File: src/rtl/seg7_scan_driver.sv
// Multiplexed seven-segment scan driver with double-buffered digit data.
// A shadow buffer collects loads at any time; it is promoted to the active
// buffer only at the end of a scan frame, so a frame never shows mixed data.
module seg7_scan_driver #(
    parameter int unsigned NUM_DIGITS  = 4,
    parameter int unsigned REFRESH_DIV = 50000
) (
    input  logic                    clk,
    input  logic                    rst,
    input  logic                    load,
    input  logic [4*NUM_DIGITS-1:0] data_in,
    input  logic [NUM_DIGITS-1:0]   dp_in,
    input  logic [NUM_DIGITS-1:0]   digit_en,
    input  logic                    lz_blank,
    output logic [7:0]              seg,
    output logic [NUM_DIGITS-1:0]   an,
    output logic                    frame_done
);

    localparam int unsigned CNT_W = $clog2(REFRESH_DIV);
    localparam int unsigned IDX_W = (NUM_DIGITS > 1) ? $clog2(NUM_DIGITS) : 1;

    logic [CNT_W-1:0]        cnt_q, cnt_d;
    logic [IDX_W-1:0]        idx_q, idx_d;
    logic [4*NUM_DIGITS-1:0] act_data_q, act_data_d, sh_data_q, sh_data_d;
    logic [NUM_DIGITS-1:0]   act_dp_q, act_dp_d, sh_dp_q, sh_dp_d;
    logic [NUM_DIGITS-1:0]   act_en_q, act_en_d, sh_en_q, sh_en_d;
    logic                    pend_q, pend_d;
    logic [7:0]              seg_q, seg_d;
    logic [NUM_DIGITS-1:0]   an_q, an_d;

    logic                    tick, wrap;
    logic [NUM_DIGITS-1:0]   zero_above;
    logic                    zacc;
    logic [3:0]              cur_nib;
    logic                    blank;

    // Active-low a..g pattern for one hex nibble; seg[6] is segment a.
    function automatic logic [6:0] hex_to_seg(input logic [3:0] nib);
        logic [6:0] s;
        case (nib)
            4'h0:    s = 7'b0000001;
            4'h1:    s = 7'b1001111;
            4'h2:    s = 7'b0010010;
            4'h3:    s = 7'b0000110;
            4'h4:    s = 7'b1001100;
            4'h5:    s = 7'b0100100;
            4'h6:    s = 7'b0100000;
            4'h7:    s = 7'b0001111;
            4'h8:    s = 7'b0000000;
            4'h9:    s = 7'b0000100;
            4'hA:    s = 7'b0001000;
            4'hB:    s = 7'b1100000;
            4'hC:    s = 7'b0110001;
            4'hD:    s = 7'b1000010;
            4'hE:    s = 7'b0110000;
            default: s = 7'b0111000;
        endcase
        return s;
    endfunction

    // Prescaler, digit index and buffer next-state.
    always_comb begin
        tick       = (cnt_q == CNT_W'(REFRESH_DIV - 1));
        wrap       = tick && (idx_q == IDX_W'(NUM_DIGITS - 1));
        cnt_d      = tick ? '0 : cnt_q + 1'b1;
        idx_d      = idx_q;
        if (tick) begin
            idx_d = wrap ? '0 : idx_q + 1'b1;
        end
        act_data_d = act_data_q;
        act_dp_d   = act_dp_q;
        act_en_d   = act_en_q;
        sh_data_d  = sh_data_q;
        sh_dp_d    = sh_dp_q;
        sh_en_d    = sh_en_q;
        pend_d     = pend_q;
        if (wrap) begin
            if (pend_q) begin
                act_data_d = sh_data_q;
                act_dp_d   = sh_dp_q;
                act_en_d   = sh_en_q;
            end
            pend_d = 1'b0;
        end
        // A load on the wrap cycle lands in shadow and waits for the next frame.
        if (load) begin
            sh_data_d = data_in;
            sh_dp_d   = dp_in;
            sh_en_d   = digit_en;
            pend_d    = 1'b1;
        end
    end

    // Blanking decision and registered segment/anode drive for the current slot.
    always_comb begin
        zero_above = '0;
        zacc       = 1'b1;
        for (int i = NUM_DIGITS - 1; i >= 0; i--) begin
            zacc          = zacc && (act_data_q[4*i +: 4] == 4'h0);
            zero_above[i] = zacc;
        end
        cur_nib = act_data_q[{idx_q, 2'b00} +: 4];
        blank   = !act_en_q[idx_q] ||
                  (lz_blank && (idx_q != '0) && zero_above[idx_q]);
        seg_d   = blank ? 8'hFF : {~act_dp_q[idx_q], hex_to_seg(cur_nib)};
        an_d    = '1;
        for (int i = 0; i < NUM_DIGITS; i++) begin
            an_d[i] = !(!blank && (idx_q == IDX_W'(i)));
        end
    end

    // State registers with synchronous reset.
    always_ff @(posedge clk) begin
        if (rst) begin
            cnt_q      <= '0;
            idx_q      <= '0;
            act_data_q <= '0;
            act_dp_q   <= '0;
            act_en_q   <= '0;
            sh_data_q  <= '0;
            sh_dp_q    <= '0;
            sh_en_q    <= '0;
            pend_q     <= 1'b0;
            seg_q      <= 8'hFF;
            an_q       <= '1;
        end else begin
            cnt_q      <= cnt_d;
            idx_q      <= idx_d;
            act_data_q <= act_data_d;
            act_dp_q   <= act_dp_d;
            act_en_q   <= act_en_d;
            sh_data_q  <= sh_data_d;
            sh_dp_q    <= sh_dp_d;
            sh_en_q    <= sh_en_d;
            pend_q     <= pend_d;
            seg_q      <= seg_d;
            an_q       <= an_d;
        end
    end

    assign seg        = seg_q;
    assign an         = an_q;
    assign frame_done = wrap && !rst;

endmodule

File: config.mk
export PLATFORM = ihp-sg13g2
export DESIGN_NAME = seg7_scan_driver
export DESIGN_NICKNAME = d
export VERILOG_FILES = /design/src/rtl/seg7_scan_driver.sv
export SDC_FILE = /design/constraint.sdc
export NUM_CORES = 1
export LEC_CHECK = 0
export BUFFER_PORTS_ARGS = -buffer_cell sg13g2_buf_2
export CAP_MARGIN = 5
export CORE_MARGIN = 17
export CORE_UTILIZATION = 45
export DETAILED_ROUTE_END_ITERATION = 16
export HOLD_SLACK_MARGIN = 0.12
export PLACE_DENSITY = 0.65
export SKIP_CTS_REPAIR_TIMING = 1
export SYNTH_ARGS = -nofsm -noshare
export SYNTH_HDL_FRONTEND = slang
export SYNTH_SLANG_ARGS = --single-unit
File: constraint.sdc
create_clock -name clk -period 1.7 [get_ports clk]
set_clock_uncertainty 0.15 [all_clocks]
set_input_delay 0.34 -clock clk [delete_from_list [all_inputs] [get_ports clk]]
set_output_delay 0.34 -clock clk [all_outputs]
set_load 0.005 [all_outputs]
==> results of run 1 <==
cell type report:
type | instances | area (um^2) | share of cell area, %
Timing Repair Buffer | 108 | 1134 | 12.87
Inverter | 7 | 38.10 | 0.4325
Multi-Input combinational cell | 267 | 2783 | 31.59
Clock buffer | 17 | 391.9 | 4.448
Sequential cell | 79 | 3885 | 44.09
Clock inverter | 1 | 5.443 | 0.06178
Tie cell | 79 | 573.4 | 6.507
flip-flops by register name, summed over array words and instances, names as in the netlist:
name / count
idx_q: 2
seg: 8
an: 4
sh_en_q: 4
act_data_q: 16
sh_data_q: 16
act_en_q: 4
cnt_q: 16
pend_q: 1
sh_dp_q: 4
act_dp_q: 4
cells in the final DEF (no fill, tap or decap), types with 4 or more instances in the layout:
master                 n
sg13g2_buf_2          48
sg13g2_nor2_1         23
sg13g2_nand3_1        10
sg13g2_tiehi          79
sg13g2_a21oi_1        32
sg13g2_o21ai_1         5
sg13g2_nand2_1        68
sg13g2_nand4_1         4
sg13g2_xnor2_1         8
sg13g2_nor3_1          6
sg13g2_inv_1           8
sg13g2_mux4_1          6
sg13g2_buf_1          31
sg13g2_dfrbpq_2        8
sg13g2_xor2_1         10
sg13g2_dfrbpq_1       71
sg13g2_a21oi_2        20
sg13g2_dlygate4sd3_1  29
sg13g2_buf_8          16
sg13g2_nand2b_1       31
sg13g2_nand2_2        22
worst max path at each step:
stage                    end  slack [ps]  depth (start not counted)
2_1_floorplan  act_data_q[0]         330                          9
3_3_place_gp          seg[5]         220                          6
6_report          frame_done          90                          5
5_1_grt           frame_done         -40                          5
4_1_cts           frame_done         -50                          5
3_5_place_dp     act_dp_q[3]         180                          7
worst max-delay path, cell delays in order, from the launching register on:
cell and delay, ps:
sg13g2_dfrbpq_1 200, sg13g2_nand4_1 160, sg13g2_nor4_2 160, sg13g2_nand2_2 100, sg13g2_nor3_2 80, sg13g2_buf_2 100
layer usage:
metal,vias up,wire length (um),part of all wire [%]
Metal1,1602,-,-
Metal2,1249,5944,56
Metal3,27,4598,43
Metal4,0,94,0.88
Metal5,-,0,0
metrics by stage:
stage	area, um^2	setup TNS [ps]	utilization (%)
after floorplan	7633	0	-
after global placement	7865	0	52.10
after detailed placement	7865	0	52.10
after CTS	8263	-49.17	54.74
after global routing	8811	-37.46	58.37
final	8811	0	58.37
logic make-up after synthesis:
logic type | after synthesis | synth area share (%)
other cells | 1 | 0.1027
flops | 79 | 54.76
mux | 8 | 3.748
xor+xnor | 18 | 3.697
compound gates | 58 | 9.037
buf+inv | 34 | 5.956
simple gates | 183 | 22.70
power breakdown:
group	internal, mW	switching (mW)
Combinational	0.0719	0.0717
Sequential	2.52	0.0163
Clock	0.711	0.466
==> key figures, run 1 <==
Run status
  • Result of the run: finished with violations
  • Violated checks: max-fanout violations

Yosys
  • Post-synth top cells: sg13g2_dfrbpq_1 (79), sg13g2_nand2_1 (70), sg13g2_a21oi_1 (32)
  • Post-synthesis cell area: 7067 um^2
  • Flip-flop and latch count after synthesis: 79
  • Top-count cell post-synth: sg13g2_dfrbpq_1
  • Count of yosys warnings during synthesis: 1
  • Area leader, netlist: sg13g2_dfrbpq_1
  • Primary FF master, synth: sg13g2_dfrbpq_1
  • Fraction of the yosys area taken by sequential cells: 54.76%
  • Post-synthesis area per instance: 18.55 um^2
  • Synth cell types: 33
  • Synth top area cells: sg13g2_dfrbpq_1 (55%), sg13g2_nand2_1 (7.2%), sg13g2_a21oi_1 (4.1%), sg13g2_a21oi_2 (4.1%), sg13g2_nand2b_1 (4.0%)
  • Area share of the largest cell type after synthesis: 54.76%
  • Gate count after technology mapping: 381

Min path
  • Class of the most critical hold timing path: reg -> reg
  • Number of cells traversed by the worst hold path: 2
  • Startpoint of the most critical hold path: sh_dp_q[1]
  • Worst Hold Endpoint: act_dp_q[1]

Timing
  • Final Slew Violations: 0
  • Final hold vios: 0
  • Final Setup Violations: 0
  • RSZ-0062 raised after global routing: true
  • Least-Margin Pin Slew: 255.2 ps
  • Hold slack: 139.4 ps
  • Pins over their fanout limit: 1
  • Final critical-path share of the clock period: 94.54%
  • Relative max-transition margin: 89.82%
  • Max Fclk: 622.2 MHz
  • Fin crit period: 1607 ps
  • Setup WS post-layout: 92.85 ps

Die
  • Die height: 159.3 um
  • FP Rows: 32
  • Die area: 25380 um^2
  • Number of tap cells inserted: 0
  • Floorplan die width: 159.3 um
  • Starting density of the core: 46.81%
  • Core Area: 15100 um^2
  • # IOs: 41

Placement
  • Global placement routability congestion: 0.4687
  • Placed cells: 505
  • Setup WS pre-CTS: 179.4 ps
  • DP HPWL: 7683 um
  • Buffers on Ports: 40

Final layout
  • Number of standard cells in the layout, taps in and fillers out: 558
  • Number of inserted diodes: 0
  • Layout cell share with drive strength beyond 1: 21.86%
  • Final #Nets: 587
  • Relative area change from synthesis to final layout: 24.67%
  • Filler cell count in the final layout: 821

Clock tree
  • CTS Buffer Depth: 2
  • Clock tree from TritonCTS: built
  • Count of clock tree sinks: 79
  • Clock network latency to the later pin of the worst-skew pair: 340 ps
  • Clock root buffer: sg13g2_buf_4
  • Clock transition time at the flip-flop clock pins of the worst setup and hold paths: 30 ps
  • Cts bufs inserted: 17
  • Level count of the clock H-tree: 4

Job
  • Max-cap check violation count: 0

Setup path
  • Worst setup path startpoint: cnt_q[3]
  • Depth of the most critical reg-to-reg path: 8
  • CP startpoint kind: flip-flop
  • Required @ worst endpoint: 1210 ps
  • Type of the setup path with the least slack: reg -> out
  • Worst R2R Setup Slack: 160 ps
  • Worst r2r src: cnt_q[3]
  • Reg-to-Reg End: act_dp_q[3]
  • Arrival time at the worst endpoint: 1120 ps
  • CP max FO: 2
  • Crit. End Element: output port

Routing
  • Iteration count of the initial detailed-routing pass: 4
  • DR vias/cell: 5.158
  • DRC errors left: 0
  • Overall via count from detail_route: 2878
  • Violation count after the first detailed-routing iteration: 140
  • Detailed-route wire length: 10640 um
  • Remaining antenna violation count: 0
  • Per-cell routed wire length: 19.06 um

Power
  • Maximum resistive drop on vdd: 6.548 mV
  • Ratio of total power to cell area: 437.3 nW/um^2
  • Total power draw: 3.853 mW
  • Static power due to leakage: 437.5 nW

Global routing
  • Busiest layer in global routing: Metal2
  • First-pass GRT wire length: 17090 um
  • GRT Total Usage: 5.827%
  • Metal3 track demand over resource: 9.571%
  • Grt Metal2 use: 14.29%
  • Metal4 track demand over resource in global routing: 0%
  • Maximum number of pins on one net before global-route repair: 17
  • Via count of the first global-routing pass: 2988
  • Antenna violations before repair: 0
  • Remaining Overflow, GRT: 0
No activity file was read; power rests on OpenSTA's default activity.
==> run 2: changes to the inputs <==
--- a/config.mk
+++ b/config.mk
@@ -9,2 +9,3 @@
 export CAP_MARGIN = 5
+export CORE_ASPECT_RATIO = 0.7
 export CORE_MARGIN = 17
==> constraint.sdc (replaced) <==
create_clock -name clk -period 1.7 [get_ports clk]
set_clock_uncertainty 0.15 [all_clocks]
set_input_delay 0.17 -clock clk [delete_from_list [all_inputs] [get_ports clk]]
set_output_delay 0.17 -clock clk [all_outputs]
set_load 0.005 [all_outputs]
==> run 2 against run 1 <==
Net effect:
- the flow still finishes with violations (max-fanout violations)
- critical path depth grew 2
- wire length rose by 4.4%
- register-to-register slack hardly changed
- non-clock buffer count up 12
- via count fell by 1.2%
- flip-flop and latch count unchanged
- cell area grew 6.4%
- core utilization increased by 3.2 points
- power up 21%
- final cell count rose by 2.2%
- critical path type is now in -> reg
- highest routed layer is now Metal5
==> key figures, run 2 (synthesis gave the netlist of run 1 again) <==
Run status
  • Result of the run: finished with violations (unchanged)
  • Violated checks: max-fanout violations (unchanged)

Power
  • Switching power share of the total: 14.11% (was 14.37%)
  • Switching power: 0.6596 mW (was 0.5538 mW)
  • Relative contribution of combinational cells to total power: 3.5% (was 3.7%)
  • Clock group share of total power: 42.3% (was 30.5%)
  • Ratio of total power to cell area: 498.5 nW/um^2 (was 437.3 nW/um^2)
  • Static power due to leakage: 432.9 nW (was 437.5 nW)
  • Internal Dissipation: 4.015 mW (was 3.298 mW)
  • Total power draw: 4.675 mW (was 3.853 mW)
  • Maximum resistive drop on vdd: 33.78 mV (was 6.548 mV)
  • Sequential share of power: 54.2% (was 65.7%)

Clock tree
  • Clock network latency to the later pin of the worst-skew pair: 290 ps (was 340 ps)
  • CTS Buffer Depth: 2 (unchanged)
  • Clock root buffer: sg13g2_buf_8 (was sg13g2_buf_4)
  • Clock transition time at the flip-flop clock pins of the worst setup and hold paths: 30 ps (about the same)
  • Cts bufs inserted: 17 (unchanged)
  • Level count of the clock H-tree: 4 (unchanged)
  • Clock tree from TritonCTS: built (unchanged)
  • Count of clock tree sinks: 79 (unchanged)

Timing
  • Final Setup Violations: 0 (unchanged)
  • Setup WS post-layout: 67.43 ps (was 92.85 ps)
  • Relative max-transition margin: 89.23% (was 89.82%)
  • Final hold vios: 0 (unchanged)
  • Hold slack: 95.80 ps (was 139.4 ps)
  • Final Slew Violations: 0 (unchanged)
  • Least-Margin Pin Slew: 270.2 ps (was 255.2 ps)
  • Final critical-path share of the clock period: 96.03% (was 94.54%)
  • Pins over their fanout limit: 1 (unchanged)
  • Fin crit period: 1633 ps (was 1607 ps)
  • Setup_tns: 0 ps (unchanged)
  • Max Fclk: 612.5 MHz (was 622.2 MHz)

Die
  • Die height: 138.9 um (was 159.3 um)
  • # IOs: 41 (unchanged)
  • Die area: 25520 um^2 (was 25380 um^2)
  • Floorplan die width: 183.8 um (was 159.3 um)
  • FP Rows: 27 (was 32)
  • Number of tap cells inserted: 0 (unchanged)
  • Starting density of the core: 46.39% (was 46.81%)
  • Core Area: 15240 um^2 (was 15100 um^2)

Setup path
  • Cell at the slowest stage of the critical path: sg13g2_dlygate4sd3_1 (was sg13g2_dfrbpq_1)
  • CP Buf/Inv Count: 6 (was 1)
  • CP startpoint kind: input port (was flip-flop)
  • Crit. End Element: flip-flop (was output port)
  • Required @ worst endpoint: 1720 ps (was 1210 ps)
  • Arrival time at the worst endpoint: 1660 ps (was 1120 ps)
  • CP max FO: 8 (was 2)
  • Largest stage delay, worst path: 390 ps (was 200 ps)
  • Worst path top cell family by delay: buffers and inverters (was simple AND/OR/NAND/NOR gates)
  • Cell breakdown of the critical path: dlygate4sd3_1 > buf_2 > buf_1 > buf_2 > buf_1 > a21oi_1 > dlygate4sd3_1 (was nand4_1 > nor4_2 > nand2_2 > nor3_2 > buf_2)
  • Type of the setup path with the least slack: in -> reg (was reg -> out)

Placement
  • Global placement routability congestion: 0.4850 (was 0.4687)
  • Placed cells: 508 (was 505)
  • DP HPWL: 8039 um (was 7683 um)
  • Area after DPL: 7884 um^2 (was 7865 um^2)
  • Setup WS pre-CTS: 119.9 ps (was 179.4 ps)
  • Buffers on Ports: 40 (unchanged)

Global routing
  • GRT Total Usage: 5.960% (was 5.827%)
  • Maximum number of pins on one net before global-route repair: 17 (unchanged)
  • Remaining Overflow, GRT: 0 (unchanged)
  • First-pass GRT wire length: 17470 um (was 17090 um)
  • Via count of the first global-routing pass: 2890 (was 2988)
  • Antenna violations before repair: 0 (unchanged)

Final layout
  • Final core utilization: 61.55% (was 58.37%)
  • Most used cells in the layout excluding fill and tap cells: sg13g2_dfrbpq_1 (79), sg13g2_tiehi (79), sg13g2_nand2_1 (69) (was sg13g2_tiehi (79), sg13g2_dfrbpq_1 (71), sg13g2_nand2_1 (68))
  • Post-route cell area: 9377 um^2 (was 8811 um^2)
  • Top Registers: act_data_q: 16 flops, cnt_q: 16 flops, sh_data_q: 16 flops (unchanged)
  • Number of standard cells in the layout, taps in and fillers out: 570 (was 558)
  • Relative area change from synthesis to final layout: 32.68% (was 24.67%)
  • Number of inserted diodes: 0 (unchanged)
  • Final #Nets: 599 (was 587)
  • Layout cell share with drive strength beyond 1: 19.65% (was 21.86%)

Routing
  • Detailed-route wire length: 11100 um (was 10640 um)
  • Violation count after the first detailed-routing iteration: 110 (was 140)
  • Remaining antenna violation count: 0 (unchanged)
  • Per-cell routed wire length: 19.47 um (was 19.06 um)
  • Iteration count of the initial detailed-routing pass: 4 (unchanged)
  • DR vias/cell: 4.989 (was 5.158)
  • Overall via count from detail_route: 2844 (was 2878)
  • DRC errors left: 0 (unchanged)

Job
  • Max-cap check violation count: 0 (unchanged)

Min path
  • Class of the most critical hold timing path: in -> reg (was reg -> reg)
-- run 2: path summary, 6_finish.rpt --
path | endpoint | slack [ps] | depth (start not counted) | from
setup / recovery | sh_data_q[0] | 70 | 7 | rst
hold / removal | sh_data_q[15] | 100 | 4 | load
hold reg to reg | act_data_q[0] | 140 | 2 | sh_data_q[0]
setup reg to reg | act_data_q[14] | 150 | 7 | cnt_q[1]
-- run 2: worst register-to-register path, stage by stage (launching register included) --
cell and delay, ps:
sg13g2_dfrbpq_1 210, sg13g2_nand4_1 180, sg13g2_nor4_2 190, sg13g2_and4_1 210, sg13g2_buf_1 150, sg13g2_buf_1 180, sg13g2_nand2_2 80, sg13g2_a21oi_2 60
-- run 2: per-layer routing --
layer   vias to the layer above  global-route usage (%)  routed length, um
Metal1                     1625                       -                  -
Metal2                     1199                   14.01               5904
Metal3                       18                   10.22               5045
Metal4                        2                       0                120
Metal5                        -                       0                 29
-- run 2: area by class of cell --
type                            instances  area (um^2)
Clock inverter                          1        5.443
Sequential cell                        79         3870
Clock buffer                           17        749.3
Tie cell                               79        573.4
Multi-Input combinational cell        267         2787
Inverter                                7        38.10
Timing Repair Buffer                  120         1354
Fill cell                             753         5859
-- run 2: power groups by stage --
stage               sequential (mW)  clock, mW  combinational (mW)
global route                   2.54       2.09               0.183
global placement               2.55          0              0.0973
floorplan                      2.55          0              0.0626
detailed placement             2.55          0              0.0997
CTS                            2.53       2.02               0.100
finish                         2.53       1.98               0.165
==> run 3: changes to the inputs <==
Settings changed: SETUP_SLACK_MARGIN from default to 0.3.
==> run 3 against run 2 <==
Net effect:
- the flow still finishes with violations (max-fanout violations)
- fmax rose by 7.0%
- cell area is 1.7% higher
- combinational power fell by 2%
- setup slack improved by 110 ps
- flip-flop and latch count stayed put
- core utilization increased by 1.1 points
- count of clock-buffer cells in the layout unchanged
- first-iteration DRC count up 24%
- sequential share of layout area fell by 0.58 points
- critical endpoint is now frame_done
- highest routed layer is now Metal4
==> key figures, run 3 (synthesis gave the netlist of run 1 again) <==
Run status
  • Result of the run: finished with violations (unchanged)
  • Violated checks: max-fanout violations (unchanged)

Power
  • Ratio of total power to cell area: 490.2 nW/um^2 (was 498.5 nW/um^2)
  • Relative contribution of combinational cells to total power: 3.4% (was 3.5%)
  • Sequential share of power: 54.3% (was 54.2%)
  • Switching power: 0.6629 mW (was 0.6596 mW)
  • Static power due to leakage: 427.2 nW (was 432.9 nW)
  • Switching power share of the total: 14.18% (was 14.11%)
  • Clock group share of total power: 42.3% (about the same)
  • Maximum resistive drop on vdd: 11.01 mV (was 33.78 mV)
  • Internal Dissipation: 4.012 mW (was 4.015 mW)

Setup path
  • Worst r2r src: cnt_q[1] (unchanged)
  • Required @ worst endpoint: 1380 ps (was 1720 ps)
  • Worst R2R Setup Slack: 210 ps (was 150 ps)
  • Arrival time at the worst endpoint: 1210 ps (was 1660 ps)
  • CP startpoint kind: flip-flop (was input port)
  • Cell at the slowest stage of the critical path: sg13g2_dfrbpq_2 (was sg13g2_dlygate4sd3_1)
  • Type of the setup path with the least slack: reg -> out (was in -> reg)
  • Largest stage delay, worst path: 200 ps (was 390 ps)
  • Crit. End Element: output port (was flip-flop)
  • Reg-to-Reg End: act_data_q[1] (was act_data_q[14])
  • Cell breakdown of the critical path: nand4_1 > nor4_2 > nand2_2 > nor3_2 > buf_2 (was dlygate4sd3_1 > buf_2 > buf_1 > buf_2 > buf_1 > a21oi_1 > dlygate4sd3_1)
  • Depth of the most critical reg-to-reg path: 7 (unchanged)
  • CP max FO: 4 (was 8)

Die
  • # IOs: 41 (unchanged)
  • Number of tap cells inserted: 0 (unchanged)
  • Die height: 138.9 um (unchanged)
  • Core Area: 15240 um^2 (unchanged)
  • Die area: 25520 um^2 (unchanged)
  • Starting density of the core: 46.39% (unchanged)
  • FP Rows: 27 (unchanged)
  • Floorplan die width: 183.8 um (unchanged)

Global routing
  • First-pass GRT wire length: 17470 um (unchanged)
  • Remaining Overflow, GRT: 0 (unchanged)
  • Antenna violations before repair: 0 (unchanged)
  • Via count of the first global-routing pass: 2890 (unchanged)
  • Maximum number of pins on one net before global-route repair: 17 (unchanged)
  • GRT Total Usage: 5.960% (unchanged)

Min path
  • Number of cells traversed by the worst hold path: 1 (was 4)
  • Worst Hold Endpoint: cnt_q[0] (was sh_data_q[15])
  • Class of the most critical hold timing path: reg -> reg (was in -> reg)
  • Startpoint of the most critical hold path: cnt_q[0] (was load)

Timing
  • Final Slew Violations: 0 (unchanged)
  • Setup WS post-layout: 174.6 ps (was 67.43 ps)
  • Fin crit period: 1525 ps (was 1633 ps)
  • Relative max-transition margin: 89.99% (was 89.23%)
  • Least-Margin Pin Slew: 251.1 ps (was 270.2 ps)
  • Pins over their fanout limit: 1 (unchanged)
  • Hold slack: 135.6 ps (was 95.80 ps)
  • Final critical-path share of the clock period: 89.73% (was 96.03%)
  • Final hold vios: 0 (unchanged)
  • Setup_tns: 0 ps (unchanged)
  • RSZ-0062 raised after global routing: true
  • Final Setup Violations: 0 (unchanged)
  • Max Fclk: 655.6 MHz (was 612.5 MHz)

Clock tree
  • Cts bufs inserted: 17 (unchanged)
  • CTS Buffer Depth: 2 (unchanged)
  • Level count of the clock H-tree: 4 (unchanged)
  • Clock tree from TritonCTS: built (unchanged)
  • Clock network latency to the later pin of the worst-skew pair: 290 ps (about the same)
  • Clock transition time at the flip-flop clock pins of the worst setup and hold paths: 30 ps (about the same)
  • Clock root buffer: sg13g2_buf_8 (unchanged)
  • Count of clock tree sinks: 79 (unchanged)

Routing
  • Detailed-route wire length: 11260 um (was 11100 um)
  • DRC errors left: 0 (unchanged)
  • Per-cell routed wire length: 19.41 um (was 19.47 um)
  • Remaining antenna violation count: 0 (unchanged)
  • DR vias/cell: 4.976 (was 4.989)
  • Sum of routed wire segments on Metal2: 6051 um (was 5904 um)
  • Overall via count from detail_route: 2886 (was 2844)
  • Sum of Metal3 wire segment lengths after detailed routing: 5035 um (was 5045 um)
  • Violation count after the first detailed-routing iteration: 136 (was 110)
  • Length of routed Metal4 wiring: 172 um (was 120 um)
  • Iteration count of the initial detailed-routing pass: 4 (unchanged)

Final layout
  • Most used cells in the layout excluding fill and tap cells: sg13g2_tiehi (79), sg13g2_dfrbpq_1 (73), sg13g2_nand2_1 (68) (was sg13g2_dfrbpq_1 (79), sg13g2_tiehi (79), sg13g2_nand2_1 (69))
  • Most frequent standard cell in the layout excluding fill and tap cells: sg13g2_tiehi
  • Relative area change from synthesis to final layout: 34.97% (was 32.68%)
  • Number of inserted diodes: 0 (unchanged)
  • Number of standard cells in the layout, taps in and fillers out: 580 (was 570)
  • Top Registers: act_data_q: 16 flops, cnt_q: 16 flops, sh_data_q: 16 flops (unchanged)
  • Layout cell share with drive strength beyond 1: 22.76% (was 19.65%)
  • Final #Nets: 609 (was 599)

Placement
  • Setup WS pre-CTS: 119.9 ps (unchanged)
  • Global placement routability congestion: 0.4850 (unchanged)
  • Buffers on Ports: 40 (unchanged)
  • Placed cells: 508 (unchanged)
  • DP HPWL: 8039 um (unchanged)

Job
  • Max-cap check violation count: 0 (unchanged)
==> run 3: per-layer routing <==
metal   up-vias  global-route usage, %  share of wire (%)
Metal1     1640                      -                  -
Metal2     1214                  14.01                 54
Metal3       32                  10.22                 45
Metal4        0                      0                1.5
Metal5        -                      0                  0
==> run 3: worst max-delay path: cells and delay by family (launching register included) <==
kind | cells | cell delay [ps]
buf+inv | 1 | 100
flops | 1 | 200
simple gates | 4 | 620
==> run 3: per-stage QoR <==
step	total power, mW	util (%)	instance area (um^2)
6_report	4.675	62.61	9538
5_1_grt	4.803	62.61	9538
4_1_cts	4.655	56.70	8638
3_5_place_dp	2.655	51.74	7884
3_3_place_gp	2.652	51.74	7884
2_1_floorplan	2.613	-	7633
==> run 3: power by group through the flow <==
stage,combinational [mW],clock [mW],sequential [mW]
global route,0.179,2.09,2.54
global placement,0.0973,0,2.55
detailed placement,0.0997,0,2.55
CTS,0.100,2.02,2.53
floorplan,0.0626,0,2.55
finish,0.161,1.98,2.54
==> run 3: worst max-delay path by stage <==
| stage | start | cells past startpoint | slack (ps) | endpoint |
|---|---|---|---|---|
| 2_1_floorplan | cnt_q[0] | 9 | 330 | act_data_q[0] |
| 3_3_place_gp | idx_q[0] | 6 | 120 | an[2] |
| 3_5_place_dp | idx_q[0] | 6 | 120 | an[2] |
| 4_1_cts | cnt_q[0] | 5 | 2 | frame_done |
| 5_1_grt | cnt_q[1] | 5 | 70 | frame_done |
| 6_report | cnt_q[1] | 5 | 170 | frame_done |
==> run 3: layout make-up <==
cell class	count	area (um^2)
fill	741	5697
sequential	79	3881
multi-input combinational	267	2803
timing repair buffer	130	1488
clock buffer	17	749.3
tie	79	573.4
inverter	7	38.10
clock inverter	1	5.443
